File: config.mk
export PLATFORM = asap7
export DESIGN_NAME = dot_product_sequencer
export DESIGN_NICKNAME = d
export VERILOG_FILES = /design/src/rtl/dot_seq_pkg.sv /design/src/rtl/dot_seq_fifo.sv /design/src/rtl/dot_product_sequencer.sv
export SDC_FILE = /design/constraint.sdc
export NUM_CORES = 1
export LEC_CHECK = 0
export ABC_AREA = 1
export BUFFER_PORTS_ARGS = -buffer_cell BUFx2_ASAP7_75t_R
export CORE_UTILIZATION = 57
export CORNER = WC
export CTS_BUF_LIST = BUFx2_ASAP7_75t_R BUFx4_ASAP7_75t_R BUFx8_ASAP7_75t_R
export CTS_CLUSTER_SIZE = 25
export DETAILED_ROUTE_END_ITERATION = 12
export HOLD_SLACK_MARGIN = 8.0
export PLACE_DENSITY = 0.77
export SLEW_MARGIN = 0
export SYNTH_ARGS = -nofsm -noshare
export SYNTH_HDL_FRONTEND = slang
export SYNTH_HIERARCHICAL = 1
export SYNTH_MINIMUM_KEEP_SIZE = 0
export SYNTH_SLANG_ARGS = --single-unit
File: constraint.sdc
# times in ps, capacitances in fF
create_clock -name clock -period 900 [get_ports clock]
set_input_delay 45 -clock clock [delete_from_list [all_inputs] [get_ports clock]]
set_output_delay 45 -clock clock [all_outputs]
set_load 10 [all_outputs]
File: src/rtl/dot_seq_pkg.sv
// Shared types and constants for the dot-product sequencer and its element-pair FIFO.
package dot_seq_pkg;

  localparam int ELEM_W       = 8;
  localparam int ACC_W        = 32;
  localparam int DRAIN_CYCLES = 2;

  typedef enum logic [2:0] {
    IDLE,
    CLEAR,
    STREAM,
    DRAIN,
    RESULT
  } seq_state_e;

  typedef struct packed {
    logic signed [ELEM_W-1:0] a;
    logic signed [ELEM_W-1:0] b;
  } elem_pair_t;

endpackage

File: src/rtl/dot_seq_fifo.sv
// Synchronous element-pair FIFO; DEPTH must be a power of two so the pointers wrap naturally.
module dot_seq_fifo
  import dot_seq_pkg::*;
#(
  parameter int DEPTH = 16
) (
  input  logic                   clock,
  input  logic                   reset,
  input  logic                   push,
  input  logic                   pop,
  input  elem_pair_t             wdata,
  output elem_pair_t             rdata,
  output logic                   full,
  output logic                   empty,
  output logic [$clog2(DEPTH):0] count
);

  localparam int AW = $clog2(DEPTH);

  elem_pair_t     mem_q [DEPTH];
  logic [AW-1:0]  wptr_q, rptr_q;
  logic [AW:0]    count_q;
  logic           do_push, do_pop;

  assign full    = (count_q == (AW+1)'(DEPTH));
  assign empty   = (count_q == '0);
  assign count   = count_q;
  assign rdata   = mem_q[rptr_q];
  assign do_push = push && !full;
  assign do_pop  = pop && !empty;

  // Storage carries no reset; only the pointers and occupancy define validity.
  always_ff @(posedge clock) begin
    if (do_push) begin
      mem_q[wptr_q] <= wdata;
    end
  end

  always_ff @(posedge clock) begin
    if (reset) begin
      wptr_q  <= '0;
      rptr_q  <= '0;
      count_q <= '0;
    end else begin
      if (do_push) wptr_q <= wptr_q + 1'b1;
      if (do_pop)  rptr_q <= rptr_q + 1'b1;
      case ({do_push, do_pop})
        2'b10:   count_q <= count_q + 1'b1;
        2'b01:   count_q <= count_q - 1'b1;
        default: count_q <= count_q;
      endcase
    end
  end

endmodule

File: src/rtl/dot_product_sequencer.sv
// Command-driven feeder for the dot-product accelerator: buffers element pairs, streams N
// of them per command and returns the accumulator value. Define DOT_SEQ_PERF_CNT_EN for stall_cycles.
module dot_product_sequencer
  import dot_seq_pkg::*;
#(
  parameter int DEPTH = 16,
  parameter int LEN_W = 16
) (
  input  logic              clock,
  input  logic              reset,
  input  logic              load_valid,
  output logic              load_ready,
  input  logic [ELEM_W-1:0] load_a,
  input  logic [ELEM_W-1:0] load_b,
  input  logic              cmd_valid,
  output logic              cmd_ready,
  input  logic [LEN_W-1:0]  cmd_len,
  output logic [ELEM_W-1:0] acc_vector_a,
  output logic [ELEM_W-1:0] acc_vector_b,
  output logic              acc_start,
  output logic              acc_clear,
  input  logic [ACC_W-1:0]  acc_vector_c,
  output logic              res_valid,
  input  logic              res_ready,
  output logic [ACC_W-1:0]  res_data
`ifdef DOT_SEQ_PERF_CNT_EN
  ,
  output logic [ACC_W-1:0]  stall_cycles
`endif
);

  localparam int CNT_W   = $clog2(DEPTH) + 1;
  localparam int DRAIN_W = (DRAIN_CYCLES > 1) ? $clog2(DRAIN_CYCLES) : 1;

  seq_state_e          state_q, state_d;
  logic [LEN_W-1:0]    rem_q, rem_d;
  logic [ELEM_W-1:0]   va_q, va_d, vb_q, vb_d;
  logic                start_q, start_d, clear_q, clear_d;
  logic [DRAIN_W-1:0]  drain_q, drain_d;
  logic                res_valid_q, res_valid_d;
  logic [ACC_W-1:0]    res_data_q, res_data_d;

  elem_pair_t          fifo_wdata, fifo_rdata;
  logic                fifo_push, fifo_pop, fifo_full, fifo_empty;
  logic [CNT_W-1:0]    fifo_count;

  assign load_ready = (fifo_count < CNT_W'(DEPTH));
  assign fifo_push  = load_valid && !fifo_full;
  assign fifo_wdata = {load_a, load_b};

  dot_seq_fifo #(.DEPTH(DEPTH)) u_fifo (
    .clock (clock),
    .reset (reset),
    .push  (fifo_push),
    .pop   (fifo_pop),
    .wdata (fifo_wdata),
    .rdata (fifo_rdata),
    .full  (fifo_full),
    .empty (fifo_empty),
    .count (fifo_count)
  );

  always_comb begin
    state_d     = state_q;
    rem_d       = rem_q;
    va_d        = va_q;
    vb_d        = vb_q;
    start_d     = 1'b0;
    clear_d     = 1'b0;
    drain_d     = drain_q;
    res_valid_d = res_valid_q;
    res_data_d  = res_data_q;
    fifo_pop    = 1'b0;
    case (state_q)
      IDLE: begin
        if (cmd_valid) begin
          rem_d   = cmd_len;
          state_d = CLEAR;
        end
      end
      CLEAR: begin
        clear_d = 1'b1;
        drain_d = '0;
        state_d = (rem_q != '0) ? STREAM : DRAIN;
      end
      STREAM: begin
        if (rem_q == '0) begin
          state_d = DRAIN;
        end else if (!fifo_empty) begin
          fifo_pop = 1'b1;
          va_d     = fifo_rdata.a;
          vb_d     = fifo_rdata.b;
          start_d  = 1'b1;
          rem_d    = rem_q - 1'b1;
          if (rem_q == LEN_W'(1)) state_d = DRAIN;
        end
      end
      // First drain cycle presents the last pair; the last one sees its accumulated value.
      DRAIN: begin
        drain_d = drain_q + 1'b1;
        if (drain_q == DRAIN_W'(DRAIN_CYCLES - 1)) begin
          drain_d     = '0;
          res_data_d  = acc_vector_c;
          res_valid_d = 1'b1;
          state_d     = RESULT;
        end
      end
      RESULT: begin
        if (res_ready) begin
          res_valid_d = 1'b0;
          state_d     = IDLE;
        end
      end
      default: state_d = IDLE;
    endcase
  end

  always_ff @(posedge clock) begin
    if (reset) begin
      state_q     <= IDLE;
      rem_q       <= '0;
      va_q        <= '0;
      vb_q        <= '0;
      start_q     <= 1'b0;
      clear_q     <= 1'b0;
      drain_q     <= '0;
      res_valid_q <= 1'b0;
      res_data_q  <= '0;
    end else begin
      state_q     <= state_d;
      rem_q       <= rem_d;
      va_q        <= va_d;
      vb_q        <= vb_d;
      start_q     <= start_d;
      clear_q     <= clear_d;
      drain_q     <= drain_d;
      res_valid_q <= res_valid_d;
      res_data_q  <= res_data_d;
    end
  end

  assign cmd_ready    = (state_q == IDLE);
  assign acc_vector_a = va_q;
  assign acc_vector_b = vb_q;
  assign acc_start    = start_q;
  assign acc_clear    = clear_q;
  assign res_valid    = res_valid_q;
  assign res_data     = res_data_q;

`ifdef DOT_SEQ_PERF_CNT_EN
  logic             stall_cycle;
  logic [ACC_W-1:0] stall_q;

  assign stall_cycle = (state_q == STREAM) && (rem_q != '0) && fifo_empty;

  always_ff @(posedge clock) begin
    if (reset) begin
      stall_q <= '0;
    end else if (state_q == IDLE && cmd_valid) begin
      stall_q <= '0;
    end else if (stall_cycle && stall_q != '1) begin
      stall_q <= stall_q + 1'b1;
    end
  end

  assign stall_cycles = stall_q;
`endif

endmodule

After elaboration in Yosys (flattened, before gate mapping)
Memory sizes are Yosys's and may differ from the RTL's. A register that Yosys moved wholly into a read port is not among the register bits.
Index checks and enable logic that the tools add are counted.

storage, ports and cells
  register bits = 68
  latch bits = 0
  RAM bits = 256
  bits in read-only memories = 0
  bits of input ports = 69
  output and inout bits = 53
  memories = 1

cells by class
  $add $sub $neg = 6
  $mul = 0
  divide/modulo/power cells = 0
  order comparisons = 1
  eq/ne operators = 15
  shift-type cells = 0
  mux-type cells = 24
  bitwise gates (word level) = 2
  reduce and logical (&&, ||, !) cells = 18

memories
  name          depth  width  read ports  clocked after Yosys merged registers in  wr ports  RTL line            source
  u_fifo.mem_q  16     16     1           1                                        1         dot_seq_fifo.sv:20  elem_pair_t mem_q [DEPTH];

operators with widths
  kind                     number
  $mux W16                 3
  $pmux W16 S2             1
  $mux W3                  6
  $eq A16 B1 Y1 const B    1
  $logic_not A16 Y1        1
  $reduce_bool A16 Y1      1
  $sub A16 B1 Y16 const B  1
  $pmux W3 S5              1
  $mux W1                  10
  $ne A2 B2 Y1 const B     5
  $pmux W5 S2              1
  $add A4 B1 Y4 const B    2
  $reduce_bool A2 Y1       4
  $eq A3 B2 Y1 const B     2
  $ne A3 B3 Y1 const B     2
  $reduce_and A3 Y1        2
  $add A5 B1 Y5 const B    1
  $eq A5 B5 Y1 const B     1
  $logic_not A5 Y1         1
  $lt A5 B5 Y1 const B     1
  $reduce_and A5 Y1        1
  $sub A5 B1 Y5 const B    1
  $pmux W1 S2              2
  $reduce_and A4 Y1        1
  10 further kinds         14

Logic depth before layout (Yosys ltp)
Gate-level depths: netlist of the first run.

  word-level depth = 7
  depth in mapped cells = 16
  gate-level depth less buffers = 16

Cells and area by module
The synthesis of the first run kept the hierarchy.

modules (own cells, without submodules)
  module                 times used  cells each  area an instance (um^2)
  dot_seq_fifo           1           1574        198.711
  dot_product_sequencer  1           448         54.952

Worst setup path after synthesis of the first run
No wires, ideal clock.

  path kind = register to register
  start point = register u_fifo.count_q[3] (netlist: u_fifo/count[3])
  end point = register u_fifo.count_q[3] (netlist: u_fifo/count[3])
  setup time = 28.0 ps
  data arrival time = 629.2 ps
  path slack = 242.8 ps
  cell stages (with the launch flop) = 17
  buffers on the path = 0
  cells stage by stage = DFFHQNx1 AND2x2 NAND2x1 NOR2x1 INVx1 AND2x2 INVx1 AOI21x1 OAI21x1 NOR2x1 FAx1 INVx1 FAx1 XOR2x2 AOI21x1 AO21x1 AND2x2

between the ends
  longest elaborated chain between the ends = 7
  elaborated cells between the ends (all ways) = 16
  those cells by class = add/sub: 2; eq/ne: 3; mux: 4; reduce/logical: 7

RTL lines
  what                                               RTL line                     source
  start, declared                                    dot_seq_fifo.sv:22           logic [AW:0] count_q;
  start signal, assigned                             dot_seq_fifo.sv:48           2'b10: count_q <= count_q + 1'b1;
  start signal, assigned                             dot_seq_fifo.sv:49           2'b01: count_q <= count_q - 1'b1;
  start signal, assigned                             dot_seq_fifo.sv:50           default: count_q <= count_q;
  $logic_not A5 Y1 *                                 dot_seq_fifo.sv:26           assign empty = (count_q == '0);
  net fifo_empty                                     dot_product_sequencer.sv:44  logic fifo_push, fifo_pop, fifo_full, fifo_empty;
  $mux W1 *                                          dot_product_sequencer.sv:89  end else if (!fifo_empty) begin
  $mux W1 *                                          dot_product_sequencer.sv:87  if (rem_q == '0) begin
  $mux W1 *                                          --
  net fifo_pop                                       dot_product_sequencer.sv:44
  $logic_and A1 B1 Y1 *                              dot_seq_fifo.sv:30           assign do_pop = pop && !empty;
  $eq A2 B1 Y1 or $eq A2 B2 Y1 (tied branches)       dot_seq_fifo.sv:47           case ({do_push, do_pop})
  $pmux W5 S2 or $reduce_bool A2 Y1 (tied branches)  --

Mark *: on every way through the listed nets, which the timed path passes. The rest lies on a longest branch.
A chain may end at the register's enable or synchronous reset.

Final worst setup path of the first run
  start point = register rem_q[1]
  end point = register u_fifo.count_q[3] (netlist: u_fifo/count[3])

between the ends
  longest elaborated chain between the ends = 6
  elaborated cells between the ends (all ways) = 8
  those cells by class = eq/ne: 2; mux: 3; reduce/logical: 3

RTL lines
  what                                               RTL line                      source
  start, declared                                    dot_product_sequencer.sv:36   logic [LEN_W-1:0] rem_q, rem_d;
  start signal, assigned                             dot_product_sequencer.sv:131  rem_q <= rem_d;
  $logic_not A16 Y1 *                                dot_product_sequencer.sv:87
  $mux W1 *                                          dot_product_sequencer.sv:87
  $mux W1 *                                          --
  net fifo_pop                                       dot_product_sequencer.sv:44
  $logic_and A1 B1 Y1 *                              dot_seq_fifo.sv:30
  $eq A2 B1 Y1 or $eq A2 B2 Y1 (tied branches)       dot_seq_fifo.sv:47
  $pmux W5 S2 or $reduce_bool A2 Y1 (tied branches)  --

Marks and branches as above.

==> metrics.md, run 1 <==
| Metric | Value |
|---|---|
| Synth warnings | 33 |
| Final Hold Viols | 0 |
| Clock Tree Buf Depth | 3 |
| Grt ovf | 0 |
| Clk pwr share | 21.8% |
| Critical path capture point | u_fifo/count[3] |
| Row cnt | 77 |
| FILL cells | 2167 |
| Library cells used by synthesis | 30 |
| Synth top area share | 39.5% |
| Clock Sinks | 344 |
| Via density | 7.41 |
| CP Launch Point | rem_q[1] |
| Reg2Reg Setup Slack | 186 ps |
| PwrDens | 4570 mW/mm² |
| GP Congestion | 0.573 |
| CP endpoint kind | flip-flop |
| Die extent in y | 23.1 µm |
| DRT iter0 DRCs | 275 |
| Internal | 823 µW |
| # setup viols final | 0 |
| Worst EP arrival | 855 ps |
| Dpl hpwl | 3560 µm |
| Cell taking the most area after synthesis | DFFHQNx1 |
| CP Buf/Inv Count | 1 |
| Reg power frac | 40.2% |
| Tightest Pin Transition | 287 ps |
| Crit Reg-Reg Startpoint | rem_q[1] |
| Status | finished, final reports clean |
| Dominant cells by area after synthesis | DFFHQNx1 (40%), OAI21x1 (14%), AO21x1 (11%) |
| CP Launch Type | flip-flop |
| Worst reg2reg endpoint | u_fifo/count[3] |
| Syn avg cell area | 0.125 µm² |
| RSZ-0062 raised after global routing | false |
| Critical path depth | 14 |
| Switching Power | 453 µW |
| Mapped Area | 254 µm² |
| Fin crit share | 79.3% |
| Reg2reg path depth | 14 |
| Crit path max-delay cell type | DFFHQNx1 |
| Max-cap violation count | 0 |
| Root Driver | BUFx4 |
| Core ar. | 438 µm² |
| Post-CTS sizing | 0 |
| # port buffers | 121 |
| Crit path kind | reg2reg |
| Reg clk slew, reported paths | 22 ps |
| DRC | 0 |
| H-tree lvl count | 2 |
| Final Critical Period | 714 ps |
| Final #Nets | 2336 |
| Power share of the combinational group | 38.0% |
| Sum of negative setup slack | 0 ps |
| Post-route ant nets | 0 |
| Largest net degree at the start of global routing | 65 |
| Fin. max-slew vios | 0 |
| CTS Buf Count | 42 |
| Design area | 280 µm² |
| Slowest cell delay on critical path | 106 ps |
| Mapped Cells | 2022 |
| LEAKAGE | 3590 nW |
| Highest clock rate | 1400 MHz |
| Register area share after synthesis | 39.5% |
| Via Count | 18100 |
| First-pass GRT wire length | 8830 µm |
| Total Routing Usage GR | 12.9% |
| IR drop worst, VDD | 3.49 mV |
| Worst path top cell family by delay | simple AND/OR/NAND/NOR gates |
| Critical path fanouts, max | 8 |
| TritonCTS clock tree | done |
| Worst hold path class | in2reg |
| Vias in the first global route | 16600 |
| Post-synth top flop | DFFHQNx1 |
| Most instantiated cells after synthesis | DFFHQNx1 (344), AO21x1 (332), OAI21x1 (300) |
| Count leader, synth | DFFHQNx1 |
| Diode count | 0 |
| Worst endpoint required time | 1041 ps |
| Area delta synth->final | 10.4% |
| Initial Util | 57.9% |
| Skew-Pair Late Insertion Delay | 151 ps |
| Die area | 533 µm² |
| Detailed Route WL | 5750 µm |
| I/O Pins | 122 |
| Slew HR | 10.3% |
| Synthesis-stage register bit count | 344 |
| CP Cell Sequence | NAND2x2 > NOR2x2 > NAND2x2 > NOR2x1 > AOI21x1 > OAI21x1 > NOR2x1 > FAx1 > INVx1 > FAx1 > XOR2x2 > AOI21x1 > AO21x1 > AND2x2 |
| Share of cells above drive strength 1 | 26.1% |
| Clock skew | 13.5 ps |
| Post-CTS Setup Inserts | 0 |
| Syn nets | 2093 |
| Placed cell areas | 255 µm² |
| Die X | 23.1 µm |
| First-pass DRT Iterations | 4 |
| Wire length per cell | 2.35 µm |
| Async set-reset flop share out of synthesis | 0% |
| Sw frac | 35.4% |
layer usage:
metal	vias up	global-route usage, %	wire length, µm
M3	1019	28.5	3010
M4	116	2.28	544
M5	0	2.55	133
M1	7084	-	-
M6	0	0	0
M7	-	0	0
M2	9916	28.8	2060
stage by stage:
step / cells / power [mW] / hold WS (ps) / worst slack, ps / utilization [%]
after floorplan: 2022 / 0.940 / 40.3 / 243 / -
after global placement: 2171 / 0.987 / 76.1 / 212 / 58.3
after detailed placement: 2171 / 0.992 / 77.0 / 192 / 58.3
after CTS: 2445 / 1.28 / 10.1 / 188 / 63.9
after global routing: 2446 / 1.32 / 8.05 / 155 / 64.0
final: 2446 / 1.28 / 18.6 / 186 / 64.0
cells in the final DEF (no fill, tap or decap), types with 10 or more instances in the layout:
cell type,synthesis,layout
INVx1,253,250
NOR2x1,215,215
NAND2x1,86,86
AND2x2,35,35
BUFx3,18,13
AO21x1,332,332
BUFx2,114,361
DFFHQNx1,344,341
OAI22x1,16,16
OAI21x1,300,300
AOI21x1,111,111
OA21x2,104,104
BUFx8,0,45
NAND3x1,10,10
OR3x1,12,12
state kept, by name (all words and copies together), names as in the netlist, 4 cells and up, named ones only:
register       count
u_fifo/wptr_q      4
rem_q             16
acc_vector_a       8
res_data          32
acc_vector_b       8
u_fifo/mem_q     256
u_fifo/rptr_q      4
u_fifo/count       5
logic make-up (layout without fill, tap and decap cells):
family	count (synthesis)	in the layout	share of synthesized area (%)
xor+xnor	7	7	0.443
flops	344	344	39.5
simple gates	384	384	13.8
buf+inv	416	686	10.3
compound gates	869	869	35.8
fa+ha+maj	2	2	0.161
how the worst min path moves through the flow:
stage / start / endpoint / slack [ps] / cells after the start
final: load_a[1] / u_fifo/mem_q[15][9] / 19 / 5
after floorplan: reset / acc_clear / 40 / 1
after CTS: cmd_len[8] / rem_q[8] / 10 / 6
after detailed placement: u_fifo/mem_q[7][13] / u_fifo/mem_q[7][13] / 77 / 1
after global placement: u_fifo/mem_q[7][8] / u_fifo/mem_q[7][8] / 76 / 1
after global routing: load_a[1] / u_fifo/mem_q[3][9] / 8 / 5
worst register-to-register path, stage delays in order (launching register included):
cell and delay (ps):
DFFHQNx1 106, NAND2x2 46, NOR2x2 51, NAND2x2 55, NOR2x1 38, AOI21x1 32, OAI21x1 52, NOR2x1 57
FAx1 41, INVx1 41, FAx1 41, XOR2x2 65, AOI21x1 15, AO21x1 38, AND2x2 31
final cells by class:
type                            count  area [µm²]  share of cell area, %
Inverter                          255        11.3                   4.03
Multi-Input combinational cell   1262         127                   45.4
Timing Repair Buffer              360        26.7                   9.54
Tap cell                          154        4.49                   1.60
Clock inverter                      2       0.131                 0.0469
Clock buffer                       69        9.77                   3.49
Sequential cell                   344         100                   35.8
what timing repair did:
| action | 4_1_cts | 5_1_grt |
|---|---|---|
| setup endpoints to repair | 0 | 0 |
| hold buffers | 203 | 1 |
| hold endpoints to repair | 259 | 2 |
power groups by stage:
stage	combinational, mW	clock [mW]	sequential [mW]
finish	0.486	0.279	0.515
global route	0.508	0.293	0.519
CTS	0.483	0.280	0.515
detailed placement	0.465	0	0.527
global placement	0.461	0	0.526
floorplan	0.422	0	0.518
(Power assumes the default switching activity.)
==> run 2, diff against run 1 <==
- clock period: 900 -> 680 ps (I/O delays scaled with it)
==> metrics.md, run 2 (same netlist as run 1, synthesis figures left out) <==
| Metric | Value |
|---|---|
| Status | finished, final reports clean (unchanged) |
| PwrDens | 6020 mW/mm² (was 4570 mW/mm²) |
| Worst endpoint required time | 813 ps (was 1041 ps) |
| Grt ovf | 0 (unchanged) |
| Placed cell areas | 257 µm² (was 255 µm²) |
| Area delta synth->final | 12.1% (was 10.4%) |
| DRC | 0 (unchanged) |
| Fin crit share | 95.4% (was 79.3%) |
| CTS Buf Count | 43 (was 42) |
| Via density | 7.37 (was 7.41) |
| Final Hold Viols | 0 (unchanged) |
| Commonest non-fill, non-tap cell in the layout | BUFx2 (unchanged) |
| Share of cells above drive strength 1 | 27.8% (was 26.1%) |
| Max-cap violation count | 0 (unchanged) |
| Row cnt | 77 (unchanged) |
| TritonCTS clock tree | done (unchanged) |
| Internal | 1.10 mW (was 823 µW) |
| Post-CTS Setup Inserts | 0 (unchanged) |
| Post-route ant nets | 0 (unchanged) |
| Switching Power | 609 µW (was 453 µW) |
| Reg clk slew, reported paths | 24 ps (was 22 ps) |
| I/O Pins | 122 (unchanged) |
| GP Congestion | 0.579 (was 0.573) |
| RSZ-0062 raised after global routing | false (unchanged) |
| Largest net degree at the start of global routing | 103 (was 65) |
| Die area | 533 µm² (unchanged) |
| M4 wire len | 665 µm (was 544 µm) |
| Reg power frac | 39.5% (was 40.2%) |
| Worst hold path class | in2reg (unchanged) |
| # port buffers | 121 (unchanged) |
| Sw frac | 35.6% (was 35.4%) |
| CP endpoint kind | flip-flop (unchanged) |
| Worst EP arrival | 782 ps (was 855 ps) |
| Via Count | 18400 (was 18100) |
| CP Launch Type | flip-flop (unchanged) |
| Max reg flops | 256 (unchanged) |
| Highest routed layer | M5 (unchanged) |
| Final Critical Period | 649 ps (was 714 ps) |
| Root Driver | BUFx4 (unchanged) |
| Placed Cells | 2185 (was 2171) |
| Skew-Pair Late Insertion Delay | 153 ps (was 151 ps) |
| Final #Nets | 2386 (was 2336) |
| Design area | 284 µm² (was 280 µm²) |
| Clock Sinks | 344 (unchanged) |
| Clk pwr share | 21.8% (about the same) |
| M2 WL | 1980 µm (was 2060 µm) |
| Tightest Pin Transition | 266 ps (was 287 ps) |
| Vias in the first global route | 17300 (was 16600) |
| Critical path fanouts, max | 5 (was 8) |
| Die extent in y | 23.1 µm (unchanged) |
| Sum of negative setup slack | 0 ps (unchanged) |
| FILL cells | 2106 (was 2167) |
| Finished Layout Cells | 2496 (was 2446) |
| First-pass GRT wire length | 9030 µm (was 8830 µm) |
| LEAKAGE | 3670 nW (was 3590 nW) |
| H-tree lvl count | 2 (unchanged) |
| Worst Hold Margin | 17.3 ps (was 18.6 ps) |
| M3 wire len | 2990 µm (was 3010 µm) |
| # setup viols final | 0 (unchanged) |
| Fin. max-slew vios | 0 (unchanged) |
| Largest register by flop count | u_fifo/mem_q (unchanged) |
| Wire length per cell | 2.31 µm (was 2.35 µm) |
| Commonest non-fill, non-tap cells in the layout | BUFx2 (395), DFFHQNx1 (341), AO21x1 (332) (was BUFx2 (361), DFFHQNx1 (341), AO21x1 (332)) |
| Initial Util | 57.9% (unchanged) |
| Clock skew | 13.1 ps (was 13.5 ps) |
| IR drop worst, VDD | 3.84 mV (was 3.49 mV) |
| Highest clock rate | 1540 MHz (was 1400 MHz) |
| Die X | 23.1 µm (unchanged) |
| Diode count | 0 (unchanged) |
| Core ar. | 438 µm² (unchanged) |
| Detailed Route WL | 5770 µm (was 5750 µm) |
| Slew HR | 17.0% (was 10.3%) |
| Dpl hpwl | 3550 µm (was 3560 µm) |
| Total Routing Usage GR | 13.0% (was 12.9%) |
| Crit path kind | reg2reg (unchanged) |
| Clock Tree Buf Depth | 3 (unchanged) |
| DRT iter0 DRCs | 222 (was 275) |
| Power share of the combinational group | 38.7% (was 38.0%) |
| First-pass DRT Iterations | 4 (unchanged) |
## run 2: power groups by stage
stage	registers [mW]	clock network (mW)	logic [mW]
floorplan	0.686	0	0.558
global placement	0.691	0	0.621
detailed placement	0.693	0	0.627
CTS	0.676	0.374	0.658
global route	0.682	0.391	0.694
finish	0.676	0.373	0.663
## run 2: layout make-up
| cell class | count | area [µm²] | area share, % |
|---|---|---|---|
| Sequential cell | 344 | 100 | 35.3 |
| Clock inverter | 8 | 0.525 | 0.185 |
| Timing Repair Buffer | 409 | 30.8 | 10.8 |
| Clock buffer | 64 | 9.51 | 3.34 |
| Multi-Input combinational cell | 1262 | 127 | 44.8 |
| Tap cell | 154 | 4.49 | 1.58 |
| Inverter | 255 | 11.3 | 3.97 |
## run 2: worst paths after layout
path	start	endpoint	slack, ps	cells past startpoint
setup reg to reg	u_fifo/count[2]	u_fifo/count[3]	31	14
setup / recovery	u_fifo/count[2]	u_fifo/count[3]	31	14
hold reg to reg	u_fifo/mem_q[15][1]	u_fifo/mem_q[15][1]	76	1
hold / removal	load_b[0]	u_fifo/mem_q[11][0]	17	6
## run 2: repair_timing
item / in CTS / in global routing
resized for setup: 0 / 1
hold buffers: 235 / 4
setup endpoints to repair: 0 / 1
hold endpoints to repair: 320 / 6
## run 2: worst max-delay path, cell delays in order, from the launching register on
cell and delay (ps):
DFFHQNx1 92, AND2x2 44, NAND2x1 41, NOR2x1 36
NOR2x1 31, INVx1 25, AOI21x1 56, NOR2x2 48
FAx1 42, INVx1 40, FAx1 47, XOR2x2 54
AOI21x1 19, AO21x1 25, AND2x2 28
## run 2: metrics by stage
stage                     power, mW  util, %  setup slack, ps
after floorplan                1.24        -             22.8
after global placement         1.31     58.7             43.8
after detailed placement       1.32     58.7             19.2
after CTS                      1.71     64.9             18.2
after global routing           1.77     64.9             6.33
final                          1.71     64.9             31.4
## run 2: layer usage
metal / GRT usage, % / vias up
M3: 28.5 / 1085
M4: 3.39 / 127
M2: 28.8 / 9996
M5: 2.29 / 0
M6: 0 / 0
M7: 0 / -
M1: - / 7184
==> run 3, diff against run 2 <==
- ABC_AREA: 1 -> unset
- CTS_CLUSTER_SIZE: 25 -> unset
- PLACE_DENSITY: 0.77 -> 0.78
- clock period: 680 -> 830 ps (I/O delays scaled with it)
==> metrics.md, run 3 <==
| Metric | Value |
|---|---|
| Worst reg2reg endpoint | u_fifo/count[3] (unchanged) |
| Synth top area share | 41.6% (was 39.5%) |
| Async set-reset flop share out of synthesis | 0% (unchanged) |
| Max-cap violation count | 0 (unchanged) |
| Die area | 509 µm² (was 533 µm²) |
| # setup viols final | 0 (unchanged) |
| Max reg flops | 256 (unchanged) |
| Detailed Route WL | 4800 µm (was 5770 µm) |
| Hold EP | rem_q[2] (was u_fifo/mem_q[11][0]) |
| Reg2Reg Setup Slack | 29 ps (was 31 ps) |
| Post-route ant nets | 0 (unchanged) |
| Area of the multi-input gates | 114 µm² (was 127 µm²) |
| First-pass DRT Iterations | 4 (unchanged) |
| Grt ovf | 0 (unchanged) |
| Library cells used by synthesis | 39 (was 30) |
| Largest family of logic cells by synthesized area | compound AO/OA/AOI/OAI gates (unchanged) |
| Status | complete, but fails checks (was finished, final reports clean) |
| Reg clk slew, reported paths | 23 ps (was 24 ps) |
| Total Routing Usage GR | 11.3% (was 13.0%) |
| Slew HR | -6.79% (was 17.0%) |
| Row cnt | 75 (was 77) |
| Mapped Cells | 1938 (was 2022) |
| Crit Reg-Reg Startpoint | rem_q[5] (was u_fifo/count[2]) |
| Slowest cell delay on critical path | 101 ps (was 92 ps) |
| Commonest non-fill, non-tap cell in the layout | BUFx2 (unchanged) |
| IR drop worst, VDD | 2.60 mV (was 3.84 mV) |
| Failing checks | max-slew violations |
| Core ar. | 416 µm² (was 438 µm²) |
| Design area | 263 µm² (was 284 µm²) |
| Worst endpoint required time | 957 ps (was 813 ps) |
| Finished Layout Cells | 2290 (was 2496) |
| I/O Pins | 122 (unchanged) |
| LEAKAGE | 3340 nW (was 3670 nW) |
| Final WS setup | 29.5 ps (was 31.4 ps) |
| CP Cell Sequence | AND4x1 > AND4x1 > OR2x2 > INVx3 > INVx1 > AO21x2 > AOI21x1 > FAx1 > INVx1 > FAx1 > NAND2x1 > OA221x2 > AO31x2 > XNOR2x2 > AND2x2 (was AND2x2 > NAND2x1 > NOR2x1 > NOR2x1 > INVx1 > AOI21x1 > NOR2x2 > FAx1 > INVx1 > FAx1 > XOR2x2 > AOI21x1 > AO21x1 > AND2x2) |
| Tightest Pin Transition | 342 ps (was 266 ps) |
| Via Count | 16700 (was 18400) |
| GP Congestion | 0.561 (was 0.579) |
| Setup WS pre-CTS | 31.3 ps (was 19.2 ps) |
| Highest clock rate | 1250 MHz (was 1540 MHz) |
| CP endpoint kind | flip-flop (unchanged) |
| Syn nets | 2009 (was 2093) |
| First-pass GRT wire length | 7590 µm (was 9030 µm) |
| Area share of fa/ha/maj cells after synthesis | 0.169% (was 0.161%) |
| PwrDens | 5160 mW/mm² (was 6020 mW/mm²) |
| Simple-gate share of the synthesized area | 22.2% (was 13.8%) |
| RSZ-0062 raised after global routing | false (unchanged) |
| Synth warnings | 33 (unchanged) |
| Seq. cell area | 100 µm² (unchanged) |
| Post-synth top flop | DFFHQNx1 (unchanged) |
| Cell taking the most area after synthesis | DFFHQNx1 (unchanged) |
| Hold Crit Start | cmd_len[2] (was load_b[0]) |
| Clock Sinks | 344 (unchanged) |
| DRC | 0 (unchanged) |
| Largest register by flop count | u_fifo/mem_q (unchanged) |
| Largest net degree at the start of global routing | 101 (was 103) |
| Die extent in y | 22.6 µm (was 23.1 µm) |
| Die X | 22.6 µm (was 23.1 µm) |
| Wire length per cell | 2.10 µm (was 2.31 µm) |
| Worst hold path class | in2reg (unchanged) |
| Compound-Gate Fraction of Synth Area | 24.3% (was 35.8%) |
| Share of cells above drive strength 1 | 35.6% (was 27.8%) |
| Count leader, synth | DFFHQNx1 (unchanged) |
| Sum of negative setup slack | 0 ps (unchanged) |
| Syn avg cell area | 0.124 µm² (was 0.125 µm²) |
| Diode count | 0 (unchanged) |
| Xor and xnor area share after synthesis | 0.599% (was 0.443%) |
| Vias in the first global route | 15000 (was 17300) |
| DRT iter0 DRCs | 529 (was 222) |
| Final Critical Period | 801 ps (was 649 ps) |
| Via density | 7.29 (was 7.37) |
| Final Hold Viols | 0 (unchanged) |
| # port buffers | 121 (unchanged) |
| Register area share after synthesis | 41.6% (was 39.5%) |
| Reg2reg path depth | 15 (was 14) |
| Critical path fanouts, max | 20 (was 5) |
| Commonest non-fill, non-tap cells in the layout | BUFx2 (347), DFFHQNx1 (341), AO21x1 (251) (was BUFx2 (395), DFFHQNx1 (341), AO21x1 (332)) |
| Placed Cells | 2018 (was 2185) |
| Dominant cells by area after synthesis | DFFHQNx1 (42%), AO21x1 (9.1%), NOR2x1 (8.7%) (was DFFHQNx1 (40%), OAI21x1 (14%), AO21x1 (11%)) |
| CP Launch Point | rem_q[5] (was u_fifo/count[2]) |
| Crit path max-delay cell type | DFFHQNx1 (unchanged) |
| Fin crit share | 96.5% (was 95.4%) |
| Fin. max-slew vios | 41 (was 0) |
| Skew-Pair Late Insertion Delay | 148 ps (was 153 ps) |
| Crit path kind | reg2reg (unchanged) |
| Area delta synth->final | 9.32% (was 12.1%) |
| CP Launch Type | flip-flop (unchanged) |
| TritonCTS clock tree | done (unchanged) |
| Initial Util | 58.0% (was 57.9%) |
| FILL cells | 1995 (was 2106) |
| Placed cell areas | 239 µm² (was 257 µm²) |
| H-tree lvl count | 2 (unchanged) |
| Synthesis-stage register bit count | 344 (unchanged) |
| Hold Path Depth | 5 (was 6) |
| Clock Tree Buf Depth | 3 (unchanged) |
| Clock skew | 11.6 ps (was 13.1 ps) |
| Dpl hpwl | 2820 µm (was 3550 µm) |
| Worst EP arrival | 927 ps (was 782 ps) |
| Root Driver | BUFx4 (unchanged) |
| Mapped Area | 241 µm² (was 254 µm²) |
| CTS Buf Count | 42 (was 43) |
| Most instantiated cells after synthesis | DFFHQNx1 (344), AO21x1 (252), NOR2x1 (241) (was DFFHQNx1 (344), AO21x1 (332), OAI21x1 (300)) |
| Final #Nets | 2182 (was 2386) |
-- run 3: cell count changes after synthesis, moves of 45 or more --
cell     previous run  this run
AO21x1            332       252
AOI21x1           111         8
BUFx2             114       160
INVx1             253       193
NAND2x1            86       193
OA211x2             1       168
OA21x2            104        59
OAI21x1           300        23
-- run 3: cell type report --
type                    instances  area share (%)
multi-input cells            1182            43.2
flip-flops and latches        344            38.1
repair buffers                346            9.79
clock buffers                  66            3.78
inverters                     195            3.28
well taps                     150            1.66
clock inverters                 7           0.166
-- run 3: logic make-up (layout without fill, tap and decap cells) --
family,after synthesis,in the layout
DFF,344,344
AOI/OAI and AO/OA,573,573
xor gates and xnor gates,9,9
buffers and inverters,412,614
and+or+nand+nor,598,598
adders and majority gates,2,2
-- run 3: worst max path at each step --
stage | endpoint | slack, ps | depth (start not counted)
finish | u_fifo/count[3] | 29 | 15
global route | u_fifo/count[3] | 7 | 15
CTS | u_fifo/count[3] | 28 | 15
detailed placement | u_fifo/count[3] | 31 | 15
global placement | u_fifo/count[3] | 49 | 15
floorplan | u_fifo/count[3] | 8 | 19
-- run 3: stage by stage --
| step | hold slack [ps] | util (%) | power [mW] |
|---|---|---|---|
| floorplan | 32.8 | - | 1.01 |
| global placement | 82.0 | 57.4 | 1.03 |
| detailed placement | 83.8 | 57.4 | 1.04 |
| CTS | 8.27 | 63.0 | 1.35 |
| global route | 8.66 | 63.4 | 1.40 |
| finish | 20.7 | 63.4 | 1.36 |
-- run 3: worst max-delay path, delay by kind of cell, from the launching register on --
family | cells | cell delay (ps)
adder cells (fa/ha/maj) | 2 | 120
AND/OR/NAND/NOR | 5 | 231
flip-flops | 1 | 101
buffers and inverters | 3 | 116
XOR/XNOR | 1 | 41
AO/OA/AOI/OAI | 4 | 169
-- run 3: metal layers --
metal / global-route usage [%] / vias to the layer above / wire length, µm
M3: 22.8 / 941 / 2310
M5: 1.94 / 0 / 87
M2: 27.3 / 8973 / 1880
M7: 0 / - / 0
M4: 3.03 / 76 / 517
M6: 0 / 0 / 0
M1: - / 6699 / -
-- run 3: what timing repair did --
| item | 4_1_cts | 5_1_grt |
|---|---|---|
| endpoints found under the hold margin | 309 | 123 |
| setup buffers | 0 | 2 |
| setup endpoints to repair | 0 | 1 |
| hold buffers | 179 | 18 |
| resized for setup | 0 | 0 |
-- run 3: report_power, final --
group | internal (mW) | total [mW] | switching, mW
registers | 0.522 | 0.581 | 0.0585
logic | 0.243 | 0.468 | 0.222
clock network | 0.176 | 0.309 | 0.133
total | 0.941 | 1.36 | 0.414
